==> config.mk <==
export PLATFORM = asap7
export DESIGN_NAME = imem_prefetch_buffer
export DESIGN_NICKNAME = d
export VERILOG_FILES = /design/src/rtl/imem_prefetch_buffer_pkg.sv /design/src/rtl/imem_prefetch_buffer_fifo.sv /design/src/rtl/imem_prefetch_buffer.sv
export SDC_FILE = /design/constraint.sdc
export NUM_CORES = 1
export LEC_CHECK = 0
export ABC_AREA = 1
export BUFFER_PORTS_ARGS = -buffer_cell BUFx3_ASAP7_75t_R
export CELL_PAD_IN_SITES_DETAIL_PLACEMENT = 0
export CELL_PAD_IN_SITES_GLOBAL_PLACEMENT = 1
export CORE_MARGIN = 1
export CORE_UTILIZATION = 48
export CORNER = BC
export CTS_CLUSTER_SIZE = 10
export DETAILED_ROUTE_END_ITERATION = 7
export GPL_TIMING_DRIVEN = 1
export HOLD_SLACK_MARGIN = 6.0
export PLACE_DENSITY_LB_ADDON = 0.1
export SETUP_SLACK_MARGIN = 15.0
export SKIP_LAST_GASP = 1
export SYNTH_ARGS = -nofsm -noshare
export SYNTH_HDL_FRONTEND = slang
export SYNTH_SLANG_ARGS = --single-unit
==> constraint.sdc <==
# times in ps, capacitances in fF
create_clock -name clk_i -period 310 [get_ports clk_i]
set_input_delay 93 -clock clk_i [delete_from_list [all_inputs] [get_ports clk_i]]
set_output_delay 93 -clock clk_i [all_outputs]
set_load 2 [all_outputs]
==> src/rtl/imem_prefetch_buffer_pkg.sv <==
`default_nettype none
// ---------------------------------------------------------------------------
// pkg_fetch : shared types for the instruction prefetch buffer
// Rev 1.0
// ---------------------------------------------------------------------------
package pkg_fetch;

   localparam int unsigned XLen       = 32;
   localparam int unsigned InstrBytes = 4;

   typedef struct packed {
      logic [XLen-1:0] pc;
      logic [XLen-1:0] instr;
   } fetch_entry_t;

   typedef enum logic [1:0] {
      IDLE = 2'd0,
      REQ  = 2'd1,
      DROP = 2'd2
   } fetch_state_e;

endpackage
`default_nettype wire

==> src/rtl/imem_prefetch_buffer_fifo.sv <==
`default_nettype none
// ---------------------------------------------------------------------------
// fetch_fifo : synchronous FIFO with flush; protocol-agnostic entry storage
// Rev 1.0
// ---------------------------------------------------------------------------
module fetch_fifo
   import pkg_fetch::*;
#(
   parameter int unsigned Depth   = 4,
   parameter type         entry_t = fetch_entry_t
) (
   input  logic                       clk_i,
   input  logic                       rst_ni,
   input  logic                       push_i,
   input  entry_t                     push_data_i,
   input  logic                       pop_i,
   input  logic                       flush_i,
   output entry_t                     head_o,
   output logic [$clog2(Depth):0]     count_o,
   output logic                       full_o,
   output logic                       empty_o
);

   localparam int unsigned PtrW = $clog2(Depth);
   localparam int unsigned CntW = PtrW + 1;

   entry_t            mem_q [Depth];
   logic [PtrW-1:0]   wr_ptr_q, rd_ptr_q;
   logic [CntW-1:0]   count_q;
   logic              do_push, do_pop;

   assign full_o  = (count_q == CntW'(Depth));
   assign empty_o = (count_q == '0);
   assign count_o = count_q;
   assign head_o  = mem_q[rd_ptr_q];

   // Flush dominates; a push into a full FIFO is only accepted alongside a pop.
   assign do_pop  = pop_i  && !flush_i && !empty_o;
   assign do_push = push_i && !flush_i && (!full_o || do_pop);

   always_ff @(posedge clk_i) begin
      if (!rst_ni) begin
         for (int i = 0; i < Depth; i++) begin
            mem_q[i] <= '0;
         end
         wr_ptr_q <= '0;
         rd_ptr_q <= '0;
         count_q  <= '0;
      end else if (flush_i) begin
         wr_ptr_q <= '0;
         rd_ptr_q <= '0;
         count_q  <= '0;
      end else begin
         if (do_push) begin
            mem_q[wr_ptr_q] <= push_data_i;
            wr_ptr_q        <= wr_ptr_q + PtrW'(1);
         end
         if (do_pop) begin
            rd_ptr_q <= rd_ptr_q + PtrW'(1);
         end
         count_q <= count_q + CntW'(do_push) - CntW'(do_pop);
      end
   end

endmodule
`default_nettype wire

==> src/rtl/imem_prefetch_buffer.sv <==
`default_nettype none
// ---------------------------------------------------------------------------
// imem_prefetch_buffer : sequential instruction prefetch with redirect/flush
// Rev 1.0
// ---------------------------------------------------------------------------
module imem_prefetch_buffer
   import pkg_fetch::*;
#(
   parameter int unsigned       DWidth  = 32,
   parameter int unsigned       Depth   = 4,
   parameter logic [DWidth-1:0] ResetPC = '0
) (
   input  logic              clk_i,
   input  logic              rst_ni,
   output logic              imem_req_o,
   output logic [DWidth-1:0] imem_addr_o,
   input  logic              imem_ready_i,
   input  logic [DWidth-1:0] imem_rdata_i,
   output logic              fetch_valid_o,
   output logic [DWidth-1:0] fetch_instr_o,
   output logic [DWidth-1:0] fetch_pc_o,
   input  logic              fetch_ready_i,
   input  logic              redirect_i,
   input  logic [DWidth-1:0] redirect_pc_i
);

   localparam int unsigned CntW = $clog2(Depth) + 1;

   fetch_state_e      state_q, state_d;
   logic [DWidth-1:0] addr_q, addr_d;
   logic [DWidth-1:0] pc_q, pc_d;
   logic [DWidth-1:0] redirect_tgt, pc_next;
   logic [CntW-1:0]   fifo_count, count_after_push;
   logic              fifo_full, fifo_empty;
   logic              push, pop;
   fetch_entry_t      push_entry, head;

   assign redirect_tgt     = {redirect_pc_i[DWidth-1:2], 2'b00};
   assign pc_next          = pc_q + DWidth'(InstrBytes);
   assign pop              = fetch_valid_o && fetch_ready_i && !redirect_i;
   assign count_after_push = fifo_count + CntW'(1) - CntW'(pop);
   assign push_entry       = '{pc: addr_q, instr: imem_rdata_i};

   always_comb begin
      state_d = state_q;
      addr_d  = addr_q;
      pc_d    = pc_q;
      push    = 1'b0;
      if (redirect_i) begin
         pc_d = redirect_tgt;
      end
      unique case (state_q)
         IDLE: begin
            // A pop this cycle frees a slot, so the request may issue right away.
            if (!redirect_i && (!fifo_full || pop)) begin
               state_d = REQ;
               addr_d  = pc_q;
            end
         end
         REQ: begin
            if (imem_ready_i) begin
               if (redirect_i) begin
                  addr_d = redirect_tgt;
               end else begin
                  push = 1'b1;
                  pc_d = pc_next;
                  if (count_after_push < CntW'(Depth)) begin
                     addr_d = pc_next;
                  end else begin
                     state_d = IDLE;
                  end
               end
            end else if (redirect_i) begin
               state_d = DROP;
            end
         end
         DROP: begin
            // Stale response is discarded; resume at the latest redirect target.
            if (imem_ready_i) begin
               state_d = REQ;
               addr_d  = redirect_i ? redirect_tgt : pc_q;
            end
         end
         default: state_d = IDLE;
      endcase
   end

   always_ff @(posedge clk_i) begin
      if (!rst_ni) begin
         state_q <= IDLE;
         addr_q  <= ResetPC;
         pc_q    <= ResetPC;
      end else begin
         state_q <= state_d;
         addr_q  <= addr_d;
         pc_q    <= pc_d;
      end
   end

   fetch_fifo #(
      .Depth   (Depth),
      .entry_t (fetch_entry_t)
   ) u_fifo (
      .clk_i       (clk_i),
      .rst_ni      (rst_ni),
      .push_i      (push),
      .push_data_i (push_entry),
      .pop_i       (pop),
      .flush_i     (redirect_i),
      .head_o      (head),
      .count_o     (fifo_count),
      .full_o      (fifo_full),
      .empty_o     (fifo_empty)
   );

   assign imem_req_o    = (state_q != IDLE);
   assign imem_addr_o   = addr_q;
   assign fetch_valid_o = !fifo_empty;
   assign fetch_instr_o = head.instr;
   assign fetch_pc_o    = head.pc;

endmodule
`default_nettype wire

==> asap7_excerpts/config.mk <==
# From asap7/config.mk (excerpt)
# A value set with ?= is a default, which the design's own settings replace.
export DONT_USE_CELLS          = *x1p*_ASAP7* *xp*_ASAP7*
export DONT_USE_CELLS          += SDF* ICG*
export IO_PLACER_H             ?= M4
export IO_PLACER_V             ?= M5
export PLACE_DENSITY ?= 0.60
export MIN_ROUTING_LAYER       ?= M2
export MIN_CLK_ROUTING_LAYER   ?= M4
export MAX_ROUTING_LAYER       ?= M7
==> asap7_excerpts/tech.lef <==
# From asap7/lef/asap7_tech_1x_201209.lef (excerpt)
LAYER M2
  TYPE ROUTING ;
  DIRECTION HORIZONTAL ;
  WIDTH 0.018 ;
  PITCH 0.045 0.036 ;
END M2
LAYER M3
  TYPE ROUTING ;
  DIRECTION VERTICAL ;
  PITCH 0.036 ;
  WIDTH 0.018 ;
END M3
LAYER M4
  TYPE ROUTING ;
  DIRECTION HORIZONTAL ;
  PITCH 0.048 ;
  WIDTH 0.024 ;
END M4
LAYER M5
  TYPE ROUTING ;
  DIRECTION VERTICAL ;
  PITCH 0.048 ;
  WIDTH 0.024 ;
END M5
LAYER M6
  TYPE ROUTING ;
  DIRECTION HORIZONTAL ;
  PITCH 0.064 ;
  WIDTH 0.032 ;
END M6
LAYER M7
  TYPE ROUTING ;
  DIRECTION VERTICAL ;
  PITCH 0.064 ;
  WIDTH 0.032 ;
  TYPE ROUTING ;
  DIRECTION VERTICAL ;
END M7
# From asap7/lef/asap7sc7p5t_28_R_1x_220121a.lef (excerpt)
SITE asap7sc7p5t
  CLASS CORE ;
  SIZE 0.054 BY 0.270 ;
END asap7sc7p5t
==> asap7_excerpts/setRC.tcl <==
# From asap7/setRC.tcl (excerpt)
# Resistance in kohm and capacitance in fF, per um of wire. Final timing uses extracted values instead.
set_layer_rc -layer M2 -resistance 4.62311E-02 -capacitance 1.84542E-01
set_layer_rc -layer M3 -resistance 3.63251E-02 -capacitance 1.53955E-01
set_layer_rc -layer M4 -resistance 2.03083E-02 -capacitance 1.89434E-01
set_layer_rc -layer M5 -resistance 1.93005E-02 -capacitance 1.71593E-01
set_layer_rc -layer M6 -resistance 1.18619E-02 -capacitance 1.76146E-01
set_layer_rc -layer M7 -resistance 1.25311E-02 -capacitance 1.47030E-01
set_wire_rc -signal -resistance 3.23151E-02 -capacitance 1.73323E-01
set_wire_rc -clock -resistance 5.13971E-02 -capacitance 1.44549E-01
==> asap7_excerpts/cells.lib <==
/* Excerpt of the cell library that the flow read, with its values unchanged. Cells: for some kinds
   of gate, the type with the most instances after synthesis of run 1. Some cells of the worst setup
   path after synthesis of run 1 are included. Some of that path's arcs have their delay table, in
   full. Units and nominal conditions, the same in each file, are given once. Other cells,
   attributes and tables are omitted. */
/* asap7/lib/NLDM/asap7sc7p5t_AO_RVT_FF_nldm_211120.lib.gz */
library (asap7sc7p5t_AO_RVT_FF_nldm_211120) {
  delay_model : table_lookup;
  capacitive_load_unit (1,ff);
  leakage_power_unit : "1pW";
  time_unit : "1ps";
  voltage_unit : "1V";
  nom_temperature : 0;
  nom_voltage : 0.77;
  operating_conditions (PVT_0P77V_0C) {
    process : 1;
    temperature : 0;
    voltage : 0.77;
  }
  cell (AO21x1_ASAP7_75t_R) {
    area : 0.08748;
    leakage_power () {
      value : 82.0151;
    }
    pin (Y) {
      direction : output;
      function : "(A1 * A2) + (B)";
      max_capacitance : 46.08;
    }
    pin (A1) {
      direction : input;
      capacitance : 0.620008;
    }
    pin (A2) {
      direction : input;
      capacitance : 0.634173;
    }
    pin (B) {
      direction : input;
      capacitance : 0.634463;
    }
  }
}
/* asap7/lib/NLDM/asap7sc7p5t_INVBUF_RVT_FF_nldm_220122.lib.gz */
library (asap7sc7p5t_INVBUF_RVT_FF_nldm_211120) {
  lu_table_template (delay_template_7x7_x1) {
    variable_1 : input_net_transition;
    variable_2 : total_output_net_capacitance;
  }
  cell (INVx1_ASAP7_75t_R) {
    area : 0.04374;
    leakage_power () {
      value : 32.6162;
    }
    pin (Y) {
      direction : output;
      function : "!A";
      max_capacitance : 46.08;
      timing () {
        related_pin : "A";
        timing_sense : negative_unate;
        timing_type : combinational;
        cell_rise (delay_template_7x7_x1) {
          index_1 ("5, 10, 20, 40, 80, 160, 320");
          index_2 ("0.72, 1.44, 2.88, 5.76, 11.52, 23.04, 46.08");
          values ( \
            "5.14806, 7.10554, 10.9386, 18.4988, 33.611, 63.8098, 124.057", \
            "6.61307, 8.77241, 12.5882, 20.1878, 35.2695, 65.3812, 125.717", \
            "8.68634, 11.5546, 16.0743, 23.6779, 38.7117, 68.7532, 129.057", \
            "11.5826, 15.3862, 21.4407, 30.6086, 45.8807, 76.0423, 136.01", \
            "15.5679, 20.7902, 28.861, 41.2033, 59.6935, 89.9615, 149.886", \
            "21.3729, 28.3053, 39.0587, 55.8996, 80.5968, 117.616, 178.899", \
            "30.1036, 39.2435, 53.6985, 75.924, 109.691, 159.007, 233.942" \
          );
        }
      }
    }
    pin (A) {
      direction : input;
      capacitance : 0.683716;
    }
  }
}
/* asap7/lib/NLDM/asap7sc7p5t_SIMPLE_RVT_FF_nldm_211120.lib.gz */
library (asap7sc7p5t_SIMPLE_RVT_FF_nldm_250407) {
  lu_table_template (delay_template_7x7) {
    variable_1 : input_net_transition;
    variable_2 : total_output_net_capacitance;
  }
  cell (NAND2x1_ASAP7_75t_R) {
    area : 0.08748;
    cell_leakage_power : 73.0228;
    leakage_power () {
      value : 73.0228;
    }
    pin (Y) {
      direction : output;
      function : "(!A) + (!B)";
      max_capacitance : 46.08;
      timing () {
        related_pin : "B";
        timing_sense : negative_unate;
        timing_type : combinational;
        cell_fall (delay_template_7x7) {
          index_1 ("5, 10, 20, 40, 80, 160, 320");
          index_2 ("0.72, 1.44, 2.88, 5.76, 11.52, 23.04, 46.08");
          values ( \
            "5.07962, 6.60964, 9.56679, 15.401, 26.994, 50.1675, 96.4414", \
            "6.2146, 8.04685, 11.0664, 16.9149, 28.5445, 51.6913, 98.0291", \
            "7.52647, 9.95867, 13.8238, 19.9753, 31.6101, 54.7895, 101.113", \
            "9.01385, 12.2779, 17.3905, 25.3686, 37.7962, 60.9974, 107.375", \
            "10.4924, 14.7092, 21.5665, 32.2384, 48.427, 73.4517, 119.847", \
            "11.2839, 16.9624, 26.0131, 40.2937, 61.8858, 94.5008, 144.766", \
            "10.0819, 17.6799, 29.8127, 48.5209, 77.6413, 121.129, 186.739" \
          );
        }
      }
    }
    pin (A) {
      direction : input;
      capacitance : 1.07898;
    }
    pin (B) {
      direction : input;
      capacitance : 1.08055;
    }
  }
}
/* asap7/lib/NLDM/asap7sc7p5t_SEQ_RVT_FF_nldm_220123.lib */
library (asap7sc7p5t_SEQ_RVT_FF_nldm_220123) {
  cell (DFFHQNx1_ASAP7_75t_R) {
    area : 0.2916;
    leakage_power () {
      value : 150.698;
    }
    pin (QN) {
      direction : output;
      function : "IQN";
      max_capacitance : 46.08;
    }
    pin (CLK) {
      direction : input;
      capacitance : 0.52201;
    }
    pin (D) {
      direction : input;
      capacitance : 0.62135;
    }
    ff (IQN,IQNN) {
      clocked_on : "CLK";
      next_state : "!D";
    }
  }
}
==> Cells and area after synthesis of run 1, for the excerpt's cell types <==
{ "synth_cell_usage": {"columns": ["lib_cell", "count", "area_um2"], "rows": [
  ["AO21x1", 413, 36.129],
  ["DFFHQNx1", 331, 96.520],
  ["INVx1", 284, 12.422],
  ["NAND2x1", 175, 15.309],
  ["types not in the excerpt (25)", 869, 89.492],
  ["all cells", 2072, 249.872]
]} }

==> Cell delays on the worst setup path before layout of run 1 <==
OpenSTA, ideal clock, no wires.
{ "synth_launch": {"kind": "in2reg", "port_arrival_ps": 93.0} }
{ "synth_path_arcs": {"columns": ["lib_cell", "arc", "edge_in_out", "input_slew_ps", "load_cap_fF", "cell_delay_ps", "out_arrival_ps"], "rows": [
  ["BUFx2", "A -> Y", "fall -> fall", 0.0, 4.10, 15.6, 108.6],
  ["INVx1", "A -> Y", "fall -> rise", 13.3, 4.12, 17.0, 125.6],
  ["AOI21x1", "A2 -> Y", "rise -> fall", 27.0, 3.78, 16.2, 141.8],
  ["NAND2x1", "B -> Y", "fall -> rise", 23.6, 1.76, 14.6, 156.5],
  ["NAND2x1", "B -> Y", "rise -> fall", 17.6, 2.18, 11.4, 167.8],
  ["AOI21x1", "A2 -> Y", "fall -> rise", 15.1, 1.05, 10.6, 178.5],
  ["NOR2x1", "A -> Y", "rise -> fall", 14.8, 4.18, 18.3, 196.8],
  ["INVx2", "A -> Y", "fall -> rise", 25.8, 4.70, 15.5, 212.3],
  ["BUFx3", "A -> Y", "rise -> rise", 19.6, 11.04, 25.1, 237.4],
  ["NOR2x1", "B -> Y", "rise -> fall", 25.1, 1.24, 11.4, 248.9],
  ["AOI21x1", "A1 -> Y", "fall -> rise", 13.5, 0.62, 8.2, 257.1]
]} }
{ "synth_path_end": {"arrival_ps": 257.1, "required_time_ps": 295.2, "slack_ps": 38.1} }

==> summary.md, run 1 <==
| Metric | Value |
|---|---|
| Clock-pin slew reported for the worst setup and hold paths after clock tree synthesis | 9 ps |
| Net count of the mapped netlist | 2141 |
| Crit Path Category | reg2out |
| Syn_area_per_cell | 0.121 um2 |
| Power density of the placed cells | 18100 nW/um2 |
| Buffer type at the clock tree root | BUFx8 |
| Share of the clock period used by the worst path | 105% |
| WP data required | 217 ps |
| Startpoint of the worst-slack reg-to-reg timing path | state_q[0]$_SDFFE_PN0P_ |
| Most numerous cell on the critical path | AO21x1 |
| Slowest Stage Delay on Critical Path | 48 ps |
| Clock Latency Late Sink | 72 ps |
| Drt initial violations | 288 |
| Seq. cell area | 96.5 um2 |
| Global-route M2 utilization | 27.9% |
| Total number of H-tree levels | 2 |
| Max Freq | 3070 MHz |
| Fraction of layout instances using a drive strength above 1 | 18.0% |
| Starting Density | 48.3% |
| Most utilized layer in the global route result | M2 |
| Setup violation total in the final timing report | 64 |
| Worst IR drop on VDD | 5390 uV |
| Top Ports | 167 |
| Clock period minus final worst setup slack | 326 ps |
| Wire length reported by the detailed router | 6.21 mm |
| Run status | finished with violations |
| Standby leakage power | 188 nW |
| Count of inserted antenna diode cells | 0 |
| Final non-filler cell area | 283 um2 |
| Routed wire length per instance | 2.62 um |
| Die area | 616 um2 |
| Layout area overhead | 13.3% |
| Number of endpoints with negative hold slack in the final report | 0 |
| TritonCTS clock tree | done |
| Total Nets Final | 2271 |
| Worst Path Arrival | 233 ps |
| Compound-gate portion of the synthesized area | 32.3% |
| DP HPWL | 3.90 mm |
| Worst path setup slack after routing | -15.5 ps |
| Hold path startpoint | imem_addr_o[29]$_SDFFE_PN0P_ |
| Die X-Extent | 24.8 um |
| Endpoint of the most critical register-to-register path | imem_addr_o[18]$_SDFFE_PN0P_ |
| Post-synthesis sequential area ratio | 38.6% |
| Area after detailed placement | 264 um2 |
| Router iterations before antenna repair | 4 |
| DR vias | 18200 |
| Xor-xnor portion of the synthesized cell area | 0.193% |
| Number of pins with negative max-slew slack in the final report | 0 |
| Detailed-route vias per instance | 7.67 |
| Max Cap Viol | 0 |
| CTS sink count | 331 |
| DR DRC count | 0 |
| M3 wire length | 3.03 mm |
| Final standard cell count with taps included and fillers excluded | 2374 |
| End point of the worst hold path | u_fifo.mem_q[0][61]$_SDFFCE_PN0P_ |
| Residual overflow from global routing | 0 |
| Number of global-route vias before repair | 16600 |
| Max-slew headroom at the worst pin | 56.9% |
| Fill count | 2755 |
| Setup crit end kind | primary output |
| Main combinational cell family by area after synthesis | compound AO/OA/AOI/OAI gates |
| Startpoint kind of the worst setup timing path | flip-flop |
| Last weighted congestion value of the routability-driven placer | 0.561 |
| Adder-cell area share of the yosys netlist | 0% |
| Combined area of the multi-input logic cells | 130 um2 |
| Number of instances on the worst hold path | 1 |
| Global routing usage on M4 | 2.52% |
| Cell family with the largest share of critical-path delay | buffers and inverters |
| Area share of and/or/nand/nor cells after synthesis | 19.3% |
| Syn Inst Count | 2072 |
| Hold WC Path Type | reg2reg |
| Number of warning messages in the yosys log | 1 |
| Cells along the critical path | BUFx6f > INVx8 > BUFx12f > AO21x1 > AO21x1 > NAND2x1 > BUFx3 |
| Largest net degree at the start of global routing | 70 |
| Global-route wire length before repair | 9.24 mm |
| Count of unique library cells instantiated by Yosys | 29 |
| # rows | 84 |
| Area inside the core boundary | 517 um2 |
| Unrepaired setup endpoints after global routing | true |
| Measured slew at the worst slew-check pin | 138 ps |
| Number of register bits inferred by synthesis | 331 |
| Skew final | 8.63 ps |
| Hold Buf Count CTS | 0 |
| Final total power | 0.00512 W |
| DRT M2 WL | 2.50 mm |
| M3 routing resource usage after global routing | 24.5% |
| All-layer global routing usage | 11.8% |
| Setup WS pre-CTS | 20.7 ps |
| TritonCTS Buffers | 39 |
| Count of cells along the worst register-to-register path | 8 |
| Post-route ant nets | 0 |
| Count of input and output buffers | 164 |
| Die Y | 24.8 um |
| Worst-case register-to-register setup slack | 47 ps |
| Core Util, Final | 54.8% |
| Crit path max-delay cell type | DFFHQNx2 |
| Placed cell count | 2304 |
| Clock Path Buffers | 3 |
| Routed wire length on M4 | 535 um |
| Peak fanout along the critical path | 19 |
| Worst path bufs/invs | 4 |
| Post-synth design cell area | 250 um2 |
| Violated checks | negative setup slack |
final cells by class:
type,count,share of cell area [%]
Sequential cell,331,34.1
Clock inverter,3,0.299
Tap cell,168,1.73
Inverter,286,4.47
Timing Repair inverter,1,0.0309
Multi-Input combinational cell,1302,45.7
Clock buffer,42,4.33
Timing Repair Buffer,241,9.30
cell usage in the layout (no fill, tap or decap), types with 75 or more instances in the layout:
cell      instances
AND3x1          125
NOR2x1          159
NAND2x1         174
INVx1           282
OAI22x1          87
AO21x1          412
AO22x1           82
DFFHQNx1        330
BUFx3           193
OAI21x1          75
where the power goes:
group / internal [W] / switching [W] / total (W)
combinational: 0.000519 / 0.000817 / 0.00134
sequential: 0.00184 / 0.000129 / 0.00197
clock: 0.00112 / 0.000697 / 0.00182
total: 0.00348 / 0.00164 / 0.00512
flip-flops by register name (all words and copies together) (netlist names), named ones only:
register         flops
pc_q                32
u_fifo.rd_ptr_q      2
imem_addr_o         32
u_fifo.mem_q       256
u_fifo.wr_ptr_q      2
state_q              2
u_fifo.count_o       3
metal layers:
layer  vias up  share of wire [%]
M7           -                  0
M6           0                  0
M5           0                2.3
M4         147                8.6
M3         959                 49
M2        9974                 40
M1        7132                  -
cell families (layout without fill, tap and decap cells):
group	Yosys count	after routing
AOI/OAI and AO/OA	760	760
xor gates and xnor gates	3	3
buffers and inverters	439	573
DFF	331	331
and+or+nand+nor	539	539
cell usage after synthesis, drive strengths merged:
library cell,count,area [um2]
AND2,55,4.81
AND3,125,10.9
AND4,3,0.306
AO21,413,36.1
AO22,82,10.8
AOI21,61,7.12
AOI211,3,0.525
AOI221,1,0.204
BUF,153,11.4
DFFHQN,331,96.5
INV,286,12.5
NAND2,178,15.7
NAND3,2,0.321
NOR2,161,14.2
NOR3,7,1.12
OA21,27,2.76
OA211,1,0.117
OA22,6,0.875
OA31,4,0.875
OAI21,75,8.75
OAI22,87,12.7
OR2,3,0.262
OR3,2,0.175
OR4,3,0.306
XOR2,3,0.481
metrics by stage:
stage | hold WS, ps | TNS (ps)
6_report | 31.0 | -766
5_1_grt | 31.0 | -1425
4_1_cts | 31.0 | -854
3_5_place_dp | 33.6 | 0
3_3_place_gp | 33.2 | 0
2_1_floorplan | 32.6 | 0
worst max-delay path by stage:
stage / startpoint / endpoint / depth (start not counted)
6_report: flip-flop / fetch_pc_o[16] / 7
5_1_grt: flip-flop / fetch_pc_o[12] / 7
4_1_cts: flip-flop / fetch_pc_o[16] / 7
3_5_place_dp: redirect_i / u_fifo.mem_q[3][49]$_DFFE_PP_ / 9
3_3_place_gp: redirect_i / imem_addr_o[22]$_SDFFE_PN0P_ / 10
2_1_floorplan: redirect_i / imem_addr_o[19]$_SDFFE_PN0P_ / 11
repair_timing:
| item | 4_1_cts | 5_1_grt |
|---|---|---|
| endpoints found under the setup margin | 64 | 64 |
| gates cloned | 9 | 6 |
| setup buffers | 9 | 1 |
| pin swaps | 6 | 32 |
| gates resized for setup | 30 | 16 |
No activity file was read; power rests on OpenSTA's default activity.
==> run 2, diff against run 1 <==
--- a/config.mk
+++ b/config.mk
@@ -16,7 +16,7 @@
 export DETAILED_ROUTE_END_ITERATION = 7
 export GPL_TIMING_DRIVEN = 1
 export HOLD_SLACK_MARGIN = 6.0
-export PLACE_DENSITY_LB_ADDON = 0.1
+export PLACE_DENSITY = 0.86
 export SETUP_SLACK_MARGIN = 15.0
 export SKIP_LAST_GASP = 1
 export SYNTH_ARGS = -nofsm -noshare
==> summary.md, run 2 (synthesis results as in run 1) <==
| Metric | Value |
|---|---|
| Run status | finished with violations |
| Violated checks | negative setup slack |
| Area inside the core boundary | 517 um2 |
| Switching share of power | 32.2% |
| Max-slew headroom at the worst pin | 55.8% |
| Fill count | 2593 |
| Crit path max-delay cell type | DFFHQNx2 |
| Combined area of the multi-input logic cells | 130 um2 |
| Crit. path cell count | 7 |
| Max Freq | 3030 MHz |
| Area after detailed placement | 265 um2 |
| Unrepaired setup endpoints after global routing | true |
| Power density of the placed cells | 18100 nW/um2 |
| CTS sink count | 331 |
| Worst-case register-to-register setup slack | 39 ps |
| DP HPWL | 3.87 mm |
| Last weighted congestion value of the routability-driven placer | 0.560 |
| Count of inserted antenna diode cells | 0 |
| Worst path setup slack after routing | -20.1 ps |
| Number of pins with negative max-slew slack in the final report | 0 |
| Count of cells along the worst register-to-register path | 7 |
| Measured slew at the worst slew-check pin | 141 ps |
| Starting Density | 48.3% |
| Seq. cell area | 96.5 um2 |
| Clock period minus final worst setup slack | 330 ps |
| Final total negative setup slack | -933 ps |
| Final non-filler cell area | 283 um2 |
| Clock Latency Late Sink | 72 ps |
| Setup violation total in the final timing report | 64 |
| Standby leakage power | 186 nW |
| Hold WC Path Type | reg2reg |
| Buffer type at the clock tree root | BUFx8 |
| Startpoint kind of the worst setup timing path | flip-flop |
| Endpoint of the most critical register-to-register path | imem_addr_o[18]$_SDFFE_PN0P_ |
| All-layer global routing usage | 11.4% |
| Residual overflow from global routing | 0 |
| Routed wire length per instance | 2.52 um |
| Slowest Stage Delay on Critical Path | 47 ps |
| Layout area overhead | 13.4% |
| Worst path bufs/invs | 4 |
| Register with the most flip-flops | u_fifo.mem_q |
| Share of the clock period used by the worst path | 106% |
| Wire length reported by the detailed router | 6.00 mm |
| Number of global-route vias before repair | 16800 |
| Die X-Extent | 24.8 um |
| Part of the power in the clock network | 35.4% |
| Internal power | 0.00347 W |
| Crit Path Category | reg2out |
| Total number of H-tree levels | 2 |
| Most numerous cell on the critical path | AO21x1 |
| Total Nets Final | 2276 |
| Most common cell after layout, fill and taps aside | AO21x1 |
| Count of input and output buffers | 164 |
| WP data required | 217 ps |
| Timing endpoint of the critical path | fetch_instr_o[2] |
| Max FFs per register | 256 |
| Sw Pwr | 0.00165 W |
| TritonCTS Buffers | 39 |
| Clock Path Buffers | 3 |
| Global-route wire length before repair | 9.06 mm |
| Worst Path Arrival | 237 ps |
| Cell family with the largest share of critical-path delay | buffers and inverters |
| Die area | 616 um2 |
| Drt initial violations | 258 |
| Commonest cells after routing, fill and taps aside | AO21x1 (412), DFFHQNx1 (329), INVx1 (282), BUFx3 (194), NAND2x1 (174) |
| Post-route ant nets | 0 |
| Router iterations before antenna repair | 4 |
| Worst IR drop on VDD | 5990 uV |
| Number of endpoints with negative hold slack in the final report | 0 |
| Combinational group share of total power | 26.2% |
| Largest net degree at the start of global routing | 85 |
| Skew final | 6.93 ps |
| Clock-pin slew reported for the worst setup and hold paths after clock tree synthesis | 9 ps |
| Peak fanout along the critical path | 26 |
| # rows | 84 |
| Part of the total power dissipated in sequential elements | 38.4% |
| Startpoint of the worst-slack reg-to-reg timing path | pc_q[2]$_SDFF_PN0_ |
| Setup crit end kind | primary output |
| Final total power | 0.00512 W |
| Cells along the critical path | BUFx6f > INVx8 > BUFx12f > AO21x1 > AO21x1 > NAND2x1 > BUFx3 |
| Fraction of layout instances using a drive strength above 1 | 18.3% |
| DR vias | 18200 |
| Max Cap Viol | 0 |
| Die Y | 24.8 um |
| TritonCTS clock tree | done |
| DR DRC count | 0 |
| Detailed-route vias per instance | 7.65 |
| Top Ports | 167 |
[run 2: cell types whose count changed in the layout (fill, tap and decap cells not counted), moves of 2 or more]
cell | before | now
BUFx12f | 10 | 14
BUFx16f | 39 | 34
BUFx4f | 3 | 6
BUFx6f | 25 | 29
BUFx8 | 7 | 5
[run 2: per-layer routing]
metal / up-vias / global-route usage (%) / wire length (um)
M7: - / 0 / 0
M6: 0 / 0 / 0
M5: 0 / 2.21 / 156
M4: 153 / 3.05 / 645
M3: 1121 / 22.8 / 2870
M2: 9783 / 27.6 / 2330
M1: 7142 / - / -
[run 2: how the worst min path moves through the flow]
| stage | from | to | cells past startpoint |
|---|---|---|---|
| finish | imem_addr_o[5]$_SDFFE_PN0P_ | u_fifo.mem_q[0][37]$_SDFFCE_PN0P_ | 1 |
| global route | imem_rdata_i[10] | u_fifo.mem_q[0][10]$_SDFFCE_PN0P_ | 3 |
| CTS | imem_rdata_i[10] | u_fifo.mem_q[0][10]$_SDFFCE_PN0P_ | 3 |
| detailed placement | u_fifo.mem_q[3][27]$_DFFE_PP_ | u_fifo.mem_q[3][27]$_DFFE_PP_ | 1 |
| global placement | u_fifo.mem_q[3][12]$_DFFE_PP_ | u_fifo.mem_q[3][12]$_DFFE_PP_ | 1 |
| floorplan | u_fifo.mem_q[3][11]$_DFFE_PP_ | u_fifo.mem_q[3][11]$_DFFE_PP_ | 1 |
[run 2: through the flow]
step,setup slack (ps),std cells,hold WS (ps),utilization (%)
5_1_grt,-28.3,2379,28.4,54.8
4_1_cts,-19.7,2371,27.5,54.4
2_1_floorplan,38.1,2072,32.6,-
3_3_place_gp,4.22,2310,33.3,51.2
6_report,-20.1,2379,31.1,54.8
3_5_place_dp,3.14,2310,33.6,51.2
[run 2: worst reg2reg max path, stage by stage, from the launching register on]
cell,delay [ps]
DFFHQNx1,54
NOR2x1,27
NAND2x1,33
NOR2x1,41
NAND2x1,45
AND3x1,31
OAI21x1,11
AOI21x1,13
[run 2: area by class of cell]
cell class	instances	share of cell area [%]
clock inverters	4	0.535
flip-flops and latches	331	34.1
clock buffers	41	4.21
inverters	286	4.48
repair buffers	246	9.25
multi-input cells	1302	45.7
well taps	168	1.73
repair inverters	1	0.0309
[run 2: what timing repair did]
item,CTS,global route
endpoints found under the hold margin,0,0
pin swaps,10,5
setup buffers,6,2
setup endpoints to repair,64,64
hold buffers,0,0
gates resized for setup,45,24
cloned,10,6
[run 2: power groups by stage]
stage	clock network, W	logic, W	registers [W]
floorplan	0	0.00102	0.00198
global placement	0	0.00133	0.00200
detailed placement	0	0.00134	0.00201
CTS	0.00182	0.00135	0.00197
global route	0.00188	0.00141	0.00197
finish	0.00181	0.00134	0.00197
